**src/rtl/catch_egg_game.sv**
```systemverilog
// catch_egg_game: catch-the-egg game with a row-scanned 8x4 LED matrix, driven straight from board pins.
module catch_egg_game #(
  parameter int FALL_DIV = 4096,
  parameter int SCAN_DIV = 16,
  parameter logic [7:0] LFSR_SEED = 8'hA5
) (
  input  logic CLK,
  input  logic BTN_RST,
  input  logic BTN_1,
  input  logic BTN_2,
  output logic LED_R0,
  output logic LED_R1,
  output logic LED_R2,
  output logic LED_R3,
  output logic LED_R4,
  output logic LED_R5,
  output logic LED_R6,
  output logic LED_R7,
  output logic LED_C0,
  output logic LED_C1,
  output logic LED_C2,
  output logic LED_C3
);
  localparam int FW = FALL_DIV > 1 ? $clog2(FALL_DIV) : 1;
  localparam int SW = SCAN_DIV > 1 ? $clog2(SCAN_DIV) : 1;
  typedef enum logic {PLAY, OVER} state_t;
  state_t state, state_n;
  logic [FW-1:0] fall_cnt;
  logic [SW-1:0] scan_cnt;
  logic [2:0] scan_row, egg_row, egg_row_n;
  logic [1:0] egg_col, egg_col_n, basket, basket_n, b1_s, b2_s;
  logic [7:0] lfsr, score, score_n, led_r;
  logic [3:0] led_c, led_c_n;
  logic pass, b1_prev, b2_prev;
  logic fall_wrap, scan_wrap, step, catch_egg, miss, fall1, fall2, mv_l, mv_r;
  assign fall_wrap = fall_cnt == FW'(FALL_DIV - 1);
  assign scan_wrap = scan_cnt == SW'(SCAN_DIV - 1);
  assign step = state == PLAY && fall_wrap;
  // the row-7 decision uses the basket as registered, before any same-cycle move
  assign catch_egg = step && egg_row == 3'd7 && egg_col == basket;
  assign miss = step && egg_row == 3'd7 && egg_col != basket;
  assign fall1 = b1_prev & ~b1_s[1];
  assign fall2 = b2_prev & ~b2_s[1];
  assign mv_l = state == PLAY && fall1 && !fall2 && basket != 2'd0;
  assign mv_r = state == PLAY && fall2 && !fall1 && basket != 2'd3;
  always_comb begin
    state_n = miss ? OVER : state;
    egg_row_n = !step ? egg_row : egg_row != 3'd7 ? egg_row + 3'd1 : catch_egg ? 3'd0 : egg_row;
    egg_col_n = catch_egg ? lfsr[1:0] : egg_col;
    score_n = catch_egg && score != 8'hFF ? score + 8'd1 : score;
    basket_n = mv_l ? basket - 2'd1 : mv_r ? basket + 2'd1 : basket;
    led_c_n = state == OVER ? {4{~pass}} :
              ((egg_row == scan_row) ? 4'b1 << egg_col : 4'b0) |
              ((scan_row == 3'd7) ? 4'b1 << basket : 4'b0);
  end
  always_ff @(posedge CLK) state <= BTN_RST ? PLAY : state_n;
  always_ff @(posedge CLK) begin
    if (BTN_RST) begin
      egg_row <= 3'd0;
      egg_col <= LFSR_SEED[1:0];
      basket <= 2'd1;
      score <= 8'd0;
      lfsr <= LFSR_SEED;
      fall_cnt <= '0;
      pass <= 1'b0;
      scan_cnt <= '0;
      scan_row <= 3'd0;
      b1_s <= 2'b11;
      b2_s <= 2'b11;
      b1_prev <= 1'b1;
      b2_prev <= 1'b1;
      led_r <= 8'd0;
      led_c <= 4'd0;
    end else begin
      egg_row <= egg_row_n;
      egg_col <= egg_col_n;
      basket <= basket_n;
      score <= score_n;
      lfsr <= {lfsr[6:0], lfsr[7] ^ lfsr[5] ^ lfsr[4] ^ lfsr[3]};
      fall_cnt <= fall_wrap ? '0 : fall_cnt + 1'b1;
      pass <= pass ^ fall_wrap;
      scan_cnt <= scan_wrap ? '0 : scan_cnt + 1'b1;
      scan_row <= scan_row + {2'b0, scan_wrap};
      b1_s <= {b1_s[0], BTN_1};
      b2_s <= {b2_s[0], BTN_2};
      b1_prev <= b1_s[1];
      b2_prev <= b2_s[1];
      led_r <= 8'b1 << scan_row;
      led_c <= led_c_n;
    end
  end
  assign {LED_R7, LED_R6, LED_R5, LED_R4, LED_R3, LED_R2, LED_R1, LED_R0} = led_r;
  assign {LED_C3, LED_C2, LED_C1, LED_C0} = led_c;
endmodule

```
**config.mk**
```make
export PLATFORM = ihp-sg13g2
export DESIGN_NAME = catch_egg_game
export DESIGN_NICKNAME = d
export VERILOG_FILES = /design/src/rtl/catch_egg_game.sv
export SDC_FILE = /design/constraint.sdc
export NUM_CORES = 1
export LEC_CHECK = 0
export BUFFER_PORTS_ARGS = -buffer_cell sg13g2_buf_2
export CAP_MARGIN = 20
export CORE_MARGIN = 22
export CORE_UTILIZATION = 50
export DETAILED_ROUTE_END_ITERATION = 12
export PLACE_DENSITY = 0.83
export SLEW_MARGIN = 20
export SYNTH_ARGS = -nofsm -noshare
export SYNTH_HDL_FRONTEND = slang
export SYNTH_SLANG_ARGS = --single-unit
```
**constraint.sdc**
```tcl
create_clock -name CLK -period 1.49 [get_ports CLK]
set_input_delay 0.298 -clock CLK [delete_from_list [all_inputs] [get_ports CLK]]
set_output_delay 0.298 -clock CLK [all_outputs]
set_load 0.005 [all_outputs]
```
**ihp-sg13g2_excerpts/config.mk**
```make
# From ihp-sg13g2/config.mk (excerpt)
# A value set with ?= is a default, which the design's own settings replace.
export DONT_USE_CELLS += \
sg13g2_lgcp_1 \
sg13g2_sighold \
sg13g2_slgcp_1 \
sg13g2_dfrbp_2
export IO_PLACER_V ?= Metal2
export IO_PLACER_H ?= Metal3
export CORE_MARGIN ?= 17.5
export PLACE_DENSITY ?= 0.65
export MIN_ROUTING_LAYER    ?= Metal2
export MAX_ROUTING_LAYER    ?= Metal5
```
**ihp-sg13g2_excerpts/tech.lef**
```lef
# From ihp-sg13g2/lef/sg13g2_tech.lef (excerpt)
LAYER Metal1
  TYPE ROUTING ;
  DIRECTION HORIZONTAL ;
  PITCH 0.42 ;
  WIDTH 0.16 ;
END Metal1
LAYER Metal2
  TYPE ROUTING ;
  DIRECTION VERTICAL ;
  PITCH 0.48 ;
  WIDTH 0.20 ;
END Metal2
LAYER Metal3
  TYPE ROUTING ;
  DIRECTION HORIZONTAL ;
  PITCH 0.42 ;
  WIDTH 0.20 ;
END Metal3
LAYER Metal4
  TYPE ROUTING ;
  DIRECTION VERTICAL ;
  PITCH 0.48 ;
  WIDTH 0.20 ;
END Metal4
LAYER Metal5
  TYPE ROUTING ;
  DIRECTION HORIZONTAL ;
  PITCH 0.42 ;
  WIDTH 0.20 ;
END Metal5
# From ihp-sg13g2/lef/sg13g2_stdcell.lef (excerpt)
SITE CoreSite
  CLASS CORE ;
  SIZE 0.48 BY 3.78 ;
END CoreSite
```
**ihp-sg13g2_excerpts/setRC.tcl**
```tcl
# From ihp-sg13g2/setRC.tcl (excerpt)
# Resistance in kohm and capacitance in pF, per um of wire. Final timing uses extracted values instead.
set_layer_rc -layer Metal2 -resistance 2.53519E-03 -capacitance 1.69121E-04
set_layer_rc -layer Metal3 -resistance 1.54329E-03 -capacitance 1.82832E-04
set_layer_rc -layer Metal4 -resistance 6.31424E-04 -capacitance 1.66454E-04
set_layer_rc -layer Metal5 -resistance 6.84051E-04 -capacitance 8.57431E-05
set_wire_rc -signal -resistance 2.07259E-03 -capacitance 1.73072E-04
set_wire_rc -clock -resistance 2.48603E-03 -capacitance 1.44812E-04
```
**ihp-sg13g2_excerpts/cells.lib**
```liberty
/* An excerpt, not the whole library; the values are those that the flow read. Cells: for some kinds
   of gate, the type with the most total area after synthesis of the first run. Some cells of the
   worst setup path after layout of the first run are included. Some of that path's arcs have their
   delay table, in full. Everything else is left out. */
/* ihp-sg13g2/lib/sg13g2_stdcell_typ_1p20V_25C.lib */
library (sg13g2_stdcell_typ_1p20V_25C) {
  delay_model : table_lookup;
  capacitive_load_unit (1,pf);
  leakage_power_unit : "1pW";
  time_unit : "1ns";
  voltage_unit : "1V";
  input_threshold_pct_fall : 50;
  input_threshold_pct_rise : 50;
  nom_temperature : 25;
  nom_voltage : 1.2;
  output_threshold_pct_fall : 50;
  output_threshold_pct_rise : 50;
  slew_lower_threshold_pct_fall : 20;
  slew_lower_threshold_pct_rise : 20;
  slew_upper_threshold_pct_fall : 80;
  slew_upper_threshold_pct_rise : 80;
  operating_conditions (sg13g2_stdcell_typ_1p20V_25C) {
    process : 1;
    temperature : 25;
    voltage : 1.2;
  }
  lu_table_template (TIMING_DELAY_7x7ds1) {
    variable_1 : input_net_transition;
    variable_2 : total_output_net_capacitance;
  }
  cell (sg13g2_a21oi_1) {
    area : 9.072;
    cell_leakage_power : 114.477;
    pin (Y) {
      direction : "output";
      function : "!((A1*A2)+B1)";
      timing () {
        related_pin : "A2";
        timing_sense : negative_unate;
        timing_type : combinational;
        cell_rise (TIMING_DELAY_7x7ds1) {
          index_1 ("0.0186, 0.0966, 0.174, 0.3294, 0.6408, 1.263, 2.5074");
          index_2 ("0.001, 0.0234, 0.039, 0.0648, 0.108, 0.18, 0.3");
          values ( \
            "0.0549455, 0.186451, 0.276798, 0.42621, 0.675843, 1.09195, 1.7847", \
            "0.0831245, 0.219637, 0.310125, 0.459486, 0.709508, 1.12567, 1.81979", \
            "0.100136, 0.247476, 0.338835, 0.488364, 0.738427, 1.15533, 1.84734", \
            "0.12236, 0.296557, 0.393826, 0.546295, 0.796906, 1.21322, 1.90683", \
            "0.149599, 0.375366, 0.487611, 0.654506, 0.914106, 1.33362, 2.02739", \
            "0.180584, 0.486707, 0.627909, 0.826543, 1.11728, 1.56075, 2.26428", \
            "0.221985, 0.635455, 0.826465, 1.08257, 1.43728, 1.94731, 2.70578" \
          );
        }
      }
    }
    pin (A1) {
      direction : "input";
      capacitance : 0.00301392;
    }
    pin (A2) {
      direction : "input";
      capacitance : 0.00304949;
    }
    pin (B1) {
      direction : "input";
      capacitance : 0.00287829;
    }
  }
  cell (sg13g2_dfrbpq_1) {
    area : 48.9888;
    cell_leakage_power : 510.516;
    pin (Q) {
      direction : "output";
      function : "IQ";
    }
    pin (CLK) {
      direction : "input";
      capacitance : 0.00276968;
    }
    pin (D) {
      direction : "input";
      capacitance : 0.00141962;
    }
    pin (RESET_B) {
      direction : "input";
      capacitance : 0.00508666;
    }
    ff (IQ,IQN) {
      clear : "RESET_B'";
      clocked_on : "CLK";
      next_state : "D";
    }
  }
  cell (sg13g2_nor2_1) {
    area : 7.2576;
    cell_leakage_power : 82.9235;
    pin (Y) {
      direction : "output";
      function : "!(A+B)";
    }
    pin (A) {
      direction : "input";
      capacitance : 0.00304068;
    }
    pin (B) {
      direction : "input";
      capacitance : 0.00291906;
    }
  }
  cell (sg13g2_or2_1) {
    area : 9.072;
    cell_leakage_power : 114.895;
    pin (X) {
      direction : "output";
      function : "(A+B)";
    }
    pin (A) {
      direction : "input";
      capacitance : 0.00246875;
    }
    pin (B) {
      direction : "input";
      capacitance : 0.00229712;
    }
  }
  cell (sg13g2_or3_1) {
    area : 12.7008;
    pin (X) {
      direction : "output";
      function : "(A+B+C)";
      timing () {
        related_pin : "C";
        timing_sense : positive_unate;
        timing_type : combinational;
        cell_fall (TIMING_DELAY_7x7ds1) {
          index_1 ("0.0186, 0.0966, 0.174, 0.3294, 0.6408, 1.263, 2.5074");
          index_2 ("0.001, 0.0234, 0.039, 0.0648, 0.108, 0.18, 0.3");
          values ( \
            "0.11264, 0.18736, 0.225768, 0.284654, 0.381402, 0.541525, 0.807811", \
            "0.141305, 0.216676, 0.254781, 0.314059, 0.410709, 0.570823, 0.837259", \
            "0.164365, 0.241043, 0.27962, 0.339115, 0.436031, 0.596188, 0.862563", \
            "0.199386, 0.278259, 0.316905, 0.37684, 0.474305, 0.634851, 0.901166", \
            "0.247848, 0.333104, 0.372336, 0.432446, 0.529649, 0.690653, 0.957826", \
            "0.310212, 0.407046, 0.448191, 0.509213, 0.606431, 0.766258, 1.0334", \
            "0.393843, 0.510343, 0.555991, 0.619816, 0.718433, 0.879112, 1.14576" \
          );
        }
      }
    }
    pin (A) {
      direction : "input";
      capacitance : 0.00259423;
    }
    pin (B) {
      direction : "input";
      capacitance : 0.00252763;
    }
    pin (C) {
      direction : "input";
      capacitance : 0.00240308;
    }
  }
  cell (sg13g2_xnor2_1) {
    area : 14.5152;
    cell_leakage_power : 194.767;
    pin (Y) {
      direction : "output";
      function : "!(A^B)";
    }
    pin (A) {
      direction : "input";
      capacitance : 0.00562179;
    }
    pin (B) {
      direction : "input";
      capacitance : 0.00508831;
    }
  }
}
```
== The excerpt's cells in the synthesized netlist of the first run ==
{| class="wikitable"
|+ Cells by type
! cell !! number !! total area (µm²)
|-
| dfrbpq_1 || 54 || 2645.4
|-
| nor2_1 || 36 || 261.3
|-
| xnor2_1 || 17 || 246.8
|-
| or2_1 || 12 || 108.9
|-
| a21oi_1 || 11 || 99.8
|-
| or3_1 || 1 || 12.7
|-
| other types (23) || 97 || 977.9
|-
| total || 228 || 4352.7
|}

== Cell delays on the worst setup path of the routed design of the first run ==
Loads are pin plus wire capacitance. Wire resistance can move a delay away from a plain table lookup.

* Path type: register to register
* Clock arrival at the launching flip-flop: 0.2315 ns

{| class="wikitable"
|+ Arc by arc
! cell !! pins !! edge in and out !! wire delay to the input (ns) !! input slew (ns) !! load capacitance (pF) !! arc delay (ns)
|-
| dfrbpq_1 || CLK -> Q || rise -> rise || 0.0000 || 0.0473 || 0.0260 || 0.2427
|-
| nand4_1 || B -> Y || rise -> fall || 0.0002 || 0.1113 || 0.0107 || 0.1814
|-
| buf_1 || A -> X || fall -> fall || 0.0001 || 0.1567 || 0.0262 || 0.1647
|-
| or4_1 || A -> X || fall -> fall || 0.0003 || 0.0882 || 0.0134 || 0.2576
|-
| or3_1 || C -> X || fall -> fall || 0.0001 || 0.0775 || 0.0074 || 0.1556
|-
| a21oi_1 || A2 -> Y || fall -> rise || 0.0001 || 0.0468 || 0.0042 || 0.0839
|}

* Data arrival time: 1.3182 ns
* Data required time: 1.5983 ns
* Slack: 0.2801 ns

==> impl_metrics.json, run 1 <==
{
  "status": "complete, no violations",
  "internal_power_mw": 2.252,
  "total_power_mw": 2.627,
  "yosysWarnings": 1,
  "track_usage": 0.04395,
  "taps": 0,
  "synth-seq-area-share": 0.6078,
  "place_area_mm2": 0.004866,
  "timing.reg2reg.worst_path_depth": 5,
  "period_share": 0.8120,
  "cts_made_buffers": 9,
  "wl_metal2_um": 3227,
  "layout-drive-gt1-share": 0.08469,
  "reg2reg_slack_ns": 0.28,
  "metal3_length_um": 2312,
  "antenna_found_initial": 0,
  "slew_headroom": 0.8712,
  "fin_area_mm2": 0.005008,
  "clock_path_buffers": 2,
  "cp-start-kind": "flip-flop",
  "cp_slowest_cell": "or4_1",
  "grt_pass1_wl_um": 9331,
  "ios": 16,
  "portBuffers": 15,
  "grt_max_degree": 9,
  "synth_area_mm2": 0.004353,
  "wl_metal4_um": 70,
  "drtIter0Drc": 72,
  "synth_commonest_cells": "dfrbpq_1 (54), nor2_1 (36), xnor2_1 (17), nor3_1 (12), or2_1 (12)",
  "syn_to_final_growth_pct": 15.05,
  "crit_chain": "nand4_1 > buf_1 > or4_1 > or3_1 > a21oi_1",
  "synth.most_common_cell": "dfrbpq_1",
  "holdPathEnd": "b1_s[0]$_SDFF_PP1_",
  "layout_min_cycle_time_ns": 1.210,
  "die_area_mm2": 0.01885,
  "rr_endpoint": "egg_row[1]$_SDFFE_PP0P_",
  "dp_slack_ns": 0.2966,
  "synthFlopType": "dfrbpq_1",
  "die_y_um": 137.3,
  "worst_slack_ns": 0.2801,
  "hold-path-cell-count": 2,
  "avgSynthCellArea_um2": 19.09,
  "antenna_cells": 0,
  "setup_viol": 0,
  "r2r_start": "fall_cnt[1]$_SDFF_PP0_",
  "syn_inst": 228,
  "crit_type": "reg -> reg",
  "totalWireLength_um": 5610,
  "ys_types": 29,
  "cts-hold-fix-buffers": 0,
  "hold_class": "in -> reg",
  "rsz0062_at_grt": "false",
  "netlist_top_cells_area": "dfrbpq_1 (61%), nor2_1 (6.0%), xnor2_1 (5.7%)",
  "fmax_ghz": 0.8265,
  "clockPowerShare": 0.197,
  "hp-start": "BTN_1",
  "final_antenna_net_count": 0,
  "wl_per_cell_um": 18.27,
  "crit_fanout": 6,
  "critPathMaxStageDelay_ns": 0.26,
  "start_util": 0.5152,
  "grt_pass1_vias": 1608,
  "p_leak_nw": 235.2,
  "gp_congestion": 0.4921,
  "cts_root_buf": "buf_4",
  "p_sw_uw": 374.0,
  "final_util": 0.5928,
  "drv_fanout": 0,
  "cts_sinks": 54,
  "htree_levels": 3,
  "worst_pin_slew_ns": 0.3230,
  "yosysTopAreaCell": "dfrbpq_1",
  "place_hpwl_um": 4226,
  "setup_tns_ns": 0,
  "die_w_um": 137.3,
  "cts.reportedPaths.clkPinSlew_ns": 0.05,
  "nets": 311,
  "p_seq_frac": 0.763,
  "via_per_inst": 5.257,
  "switching_share": 0.1424,
  "required_ns": 1.60,
  "dr.pass1.iters": 4,
  "maxCapViolations": 0,
  "ir_drop_mv": 2.767,
  "cts-resized-gates": 0,
  "clk_latency_ns": 0.23,
  "hold_viol": 0,
  "cts_tree": "built",
  "power_density_mw_per_mm2": 524.5,
  "core-area_mm2": 0.008448,
  "cp_data_arrival_time_ns": 1.32,
  "cts_setup_buffers": 0,
  "drv_slew": 0,
  "ys_ff_latch": 54,
  "grt-ovfl-total": 0,
  "fin_skew_ns": 0.003739,
  "drcViolationCount": 0,
  "end_kind": "flip-flop",
  "synth_top_cell_area_share": 0.6078,
  "rows": 24,
  "power_frac_comb": 0.040,
  "vias": 1614
}
worst max-delay path, delay by kind of cell, from the launching register on:
kind                   cells  cell delay (ns)
DFF                        1             0.24
and+or+nand+nor            3             0.60
buffers and inverters      1             0.16
AOI/OAI and AO/OA          1             0.08
power groups by stage:
stage               Clock [mW]  Sequential [mW]  Combinational (mW)
finish                   0.519             2.00               0.105
detailed placement           0             2.03               0.102
global route             0.587             2.00               0.119
floorplan                    0             2.02              0.0816
CTS                      0.536             2.00               0.103
global placement             0             2.03              0.0981
state kept, by name, summed over array words and instances, names as in the netlist:
name,count
b1_prev,1
b1_s,2
b2_prev,1
b2_s,2
basket,2
egg_col,2
egg_row,3
fall_cnt,12
led_c,4
led_r,8
lfsr,8
pass,1
scan_cnt,4
scan_row,3
state,1
cell families (layout without fill, tap and decap cells):
kind of cell | after synthesis | count (layout) | share of synthesized area
flops | 54 | 54 | 0.6078
xor+xnor | 27 | 27 | 0.09004
mux | 3 | 3 | 0.01251
other cells | 1 | 54 | 0.001667
simple gates | 106 | 106 | 0.2147
buf+inv | 17 | 43 | 0.02751
compound gates | 20 | 20 | 0.04584
cells in the final DEF (no fill, tap or decap):
master	n
and4_2	1
nor2_1	36
nand2_1	10
buf_2	15
or2_1	12
nand2b_1	5
or4_1	1
a21o_1	3
nor4_1	4
a221oi_1	1
inv_1	8
a22oi_1	1
a21oi_1	11
nand4_1	6
nor2b_1	8
buf_4	9
and4_1	1
o21ai_1	4
nand3b_1	1
xnor2_1	17
and2_1	2
nand3_1	5
xor2_1	10
mux2_1	3
buf_1	11
tiehi	54
nor4_2	1
or3_1	1
dfrbpq_1	54
nor3_1	12
cell type report:
class,instances,area [um^2]
Inverter,6,32.66
Timing Repair Buffer,26,215.9
Sequential cell,54,2645
Multi-Input combinational cell,156,1580
Clock buffer,9,130.6
Clock inverter,2,10.89
Fill cell,446,3440
Tie cell,54,391.9
metal layers:
metal   global-route usage  vias up  share of wire
Metal1                   -      901              -
Metal2              0.1198      695           0.58
Metal3             0.06326       18           0.41
Metal4                   0        0          0.012
Metal5                   0        -              0
worst max-delay path by stage:
stage	start	endpoint	depth (start not counted)
floorplan	fall_cnt[1]$_SDFF_PP0_	egg_col[1]$_SDFFE_PP0P_	5
global placement	fall_cnt[9]$_SDFF_PP0_	egg_col[1]$_SDFFE_PP0P_	4
detailed placement	fall_cnt[1]$_SDFF_PP0_	egg_row[1]$_SDFFE_PP0P_	5
CTS	fall_cnt[1]$_SDFF_PP0_	egg_row[1]$_SDFFE_PP0P_	5
global route	fall_cnt[1]$_SDFF_PP0_	egg_row[1]$_SDFFE_PP0P_	5
finish	fall_cnt[1]$_SDFF_PP0_	egg_row[1]$_SDFFE_PP0P_	5
through the flow:
stage | std cells | hold WS (ns)
global route | 307 | 0.1973
global placement | 296 | 0.2477
floorplan | 281 | 0.2464
detailed placement | 296 | 0.2508
finish | 307 | 0.2271
CTS | 307 | 0.2159
Power figures use the tool's default switching activity.
==> run 2, diff against run 1 <==
==> constraint.sdc (replaced) <==
create_clock -name CLK -period 1.2 [get_ports CLK]
set_input_delay 0.24 -clock CLK [delete_from_list [all_inputs] [get_ports CLK]]
set_output_delay 0.24 -clock CLK [all_outputs]
set_load 0.005 [all_outputs]
==> impl_metrics.json, run 2 (synthesized netlist as in run 1, its figures left out) <==
{
  "status": "complete, no violations",
  "grt_pass1_wl_um": 9388,
  "drv_slew": 0,
  "layout_min_cycle_time_ns": 1.116,
  "die_y_um": 137.3,
  "period_share": 0.9304,
  "portBuffers": 15,
  "cts_root_buf": "buf_4",
  "timing.reg2reg.worst_path_depth": 4,
  "cp_data_arrival_time_ns": 1.24,
  "switching_share": 0.1424,
  "ios": 16,
  "fin_cells": 314,
  "power_density_mw_per_mm2": 643.6,
  "track_usage": 0.04353,
  "via_per_inst": 5.038,
  "totalWireLength_um": 5475,
  "syn_to_final_growth_pct": 16.47,
  "cts.reportedPaths.clkPinSlew_ns": 0.05,
  "fin_skew_ns": 0.003973,
  "wl_metal2_um": 3268,
  "hold_viol": 0,
  "setup_viol": 0,
  "dr.pass1.iters": 4,
  "regMostFlops": "fall_cnt",
  "cts-hold-fix-buffers": 0,
  "wl_per_cell_um": 17.44,
  "antenna_cells": 0,
  "place_hpwl_um": 4140,
  "htree_levels": 3,
  "placed_cells": 300,
  "die_area_mm2": 0.01885,
  "clock_path_buffers": 2,
  "grt_pass1_vias": 1625,
  "final_antenna_net_count": 0,
  "start_util": 0.5152,
  "rows": 24,
  "r2r_start": "fall_cnt[1]$_SDFF_PP0_",
  "p_seq_frac": 0.762,
  "cts_sinks": 54,
  "internal_power_mw": 2.798,
  "crit_type": "reg -> reg",
  "p_sw_uw": 464.7,
  "power_frac_comb": 0.040,
  "cts_made_buffers": 9,
  "wl_metal4_um": 27,
  "ir_drop_mv": 3.328,
  "cts_tree": "built",
  "seqCellArea_mm2": 0.002645,
  "multiInputGateArea_mm2": 0.001580,
  "worst_pin_slew_ns": 0.2078,
  "clockPowerShare": 0.198,
  "grt-ovfl-total": 0,
  "nets": 318,
  "final_cell_mix": "dfrbpq_1 (54), tiehi (54), nor2_1 (36)",
  "crit_fanout": 6,
  "fmax_ghz": 0.8957,
  "p_leak_nw": 231.5,
  "hold_class": "in -> reg",
  "reg.largest.list": "fall_cnt: 12 flops, led_r: 8 flops, lfsr: 8 flops",
  "core-area_mm2": 0.008448,
  "end_kind": "flip-flop",
  "taps": 0,
  "die_w_um": 137.3,
  "vias": 1582,
  "reg2reg_slack_ns": 0.08,
  "gp_congestion": 0.4938,
  "hold-path-cell-count": 2,
  "slew_headroom": 0.9171,
  "cp-start-kind": "flip-flop",
  "holdPathEnd": "b2_s[0]$_SDFF_PP1_",
  "layout-drive-gt1-share": 0.09236,
  "setup_tns_ns": 0,
  "clk_latency_ns": 0.23,
  "hp-start": "BTN_2",
  "metal3_length_um": 2179,
  "rsz0062_at_grt": "false",
  "grt_max_degree": 9,
  "maxCapViolations": 0,
  "antenna_found_initial": 0,
  "drtIter0Drc": 80,
  "drv_fanout": 0,
  "drcViolationCount": 0,
  "largest_reg_flops": 12,
  "required_ns": 1.32,
  "n_fill_cell": 440,
  "rr_endpoint": "egg_col[1]$_SDFFE_PP0P_"
}
## run 2: critical path: stages, from the launching register on
cell and delay [ns]:
dfrbpq_1 0.24, nand4_1 0.16, nor4_2 0.19, and4_2 0.24
mux2_1 0.17
## run 2: routing by layer
layer	vias to the layer above	share of wire	track usage
Metal1	915	-	-
Metal2	658	0.60	0.1169
Metal3	9	0.40	0.06399
Metal4	0	0.0049	0
Metal5	-	0	0
## run 2: power by group through the flow
stage | combinational (mW) | sequential, mW | clock [mW]
global placement | 0.125 | 2.52 | 0
global route | 0.149 | 2.49 | 0.740
detailed placement | 0.128 | 2.52 | 0
finish | 0.131 | 2.49 | 0.645
CTS | 0.129 | 2.49 | 0.668
floorplan | 0.101 | 2.51 | 0
## run 2: stage by stage
stage | setup slack (ns) | hold WS (ns) | area [um^2] | utilization | power [mW]
6_report | 0.08355 | 0.1691 | 5069 | 0.6001 | 3.263
4_1_cts | 0.02297 | 0.1579 | 5037 | 0.5962 | 3.283
3_3_place_gp | 0.1005 | 0.2513 | 4895 | 0.5795 | 2.642
2_1_floorplan | 0.08858 | 0.2464 | 4737 | - | 2.613
5_1_grt | 0.009649 | 0.1487 | 5069 | 0.6001 | 3.376
3_5_place_dp | 0.03619 | 0.2614 | 4895 | 0.5795 | 2.647
## run 2: timing repair
item,4_1_cts,5_1_grt
endpoints found under the setup margin,0,5
setup buffers,0,3
resized for setup,0,1
## run 2: final cells by class
type,instances,share of cell area
Inverter,6,0.006442
Sequential cell,54,0.5218
Tie cell,54,0.07731
Clock buffer,9,0.02577
Timing Repair Buffer,33,0.05476
Clock inverter,2,0.002147
Multi-Input combinational cell,156,0.3117
## run 2: worst max path at each step
stage          slack [ns]  cells past startpoint              startpoint                       to
6_report             0.08                      4  fall_cnt[1]$_SDFF_PP0_  egg_col[1]$_SDFFE_PP0P_
2_1_floorplan        0.09                      5  fall_cnt[1]$_SDFF_PP0_  egg_col[1]$_SDFFE_PP0P_
4_1_cts              0.02                      4  fall_cnt[9]$_SDFF_PP0_  egg_col[1]$_SDFFE_PP0P_
3_3_place_gp         0.10                      4  fall_cnt[9]$_SDFF_PP0_  egg_col[1]$_SDFFE_PP0P_
5_1_grt              0.01                      4  fall_cnt[4]$_SDFF_PP0_  egg_col[1]$_SDFFE_PP0P_
3_5_place_dp         0.04                      4  fall_cnt[9]$_SDFF_PP0_  egg_col[1]$_SDFFE_PP0P_
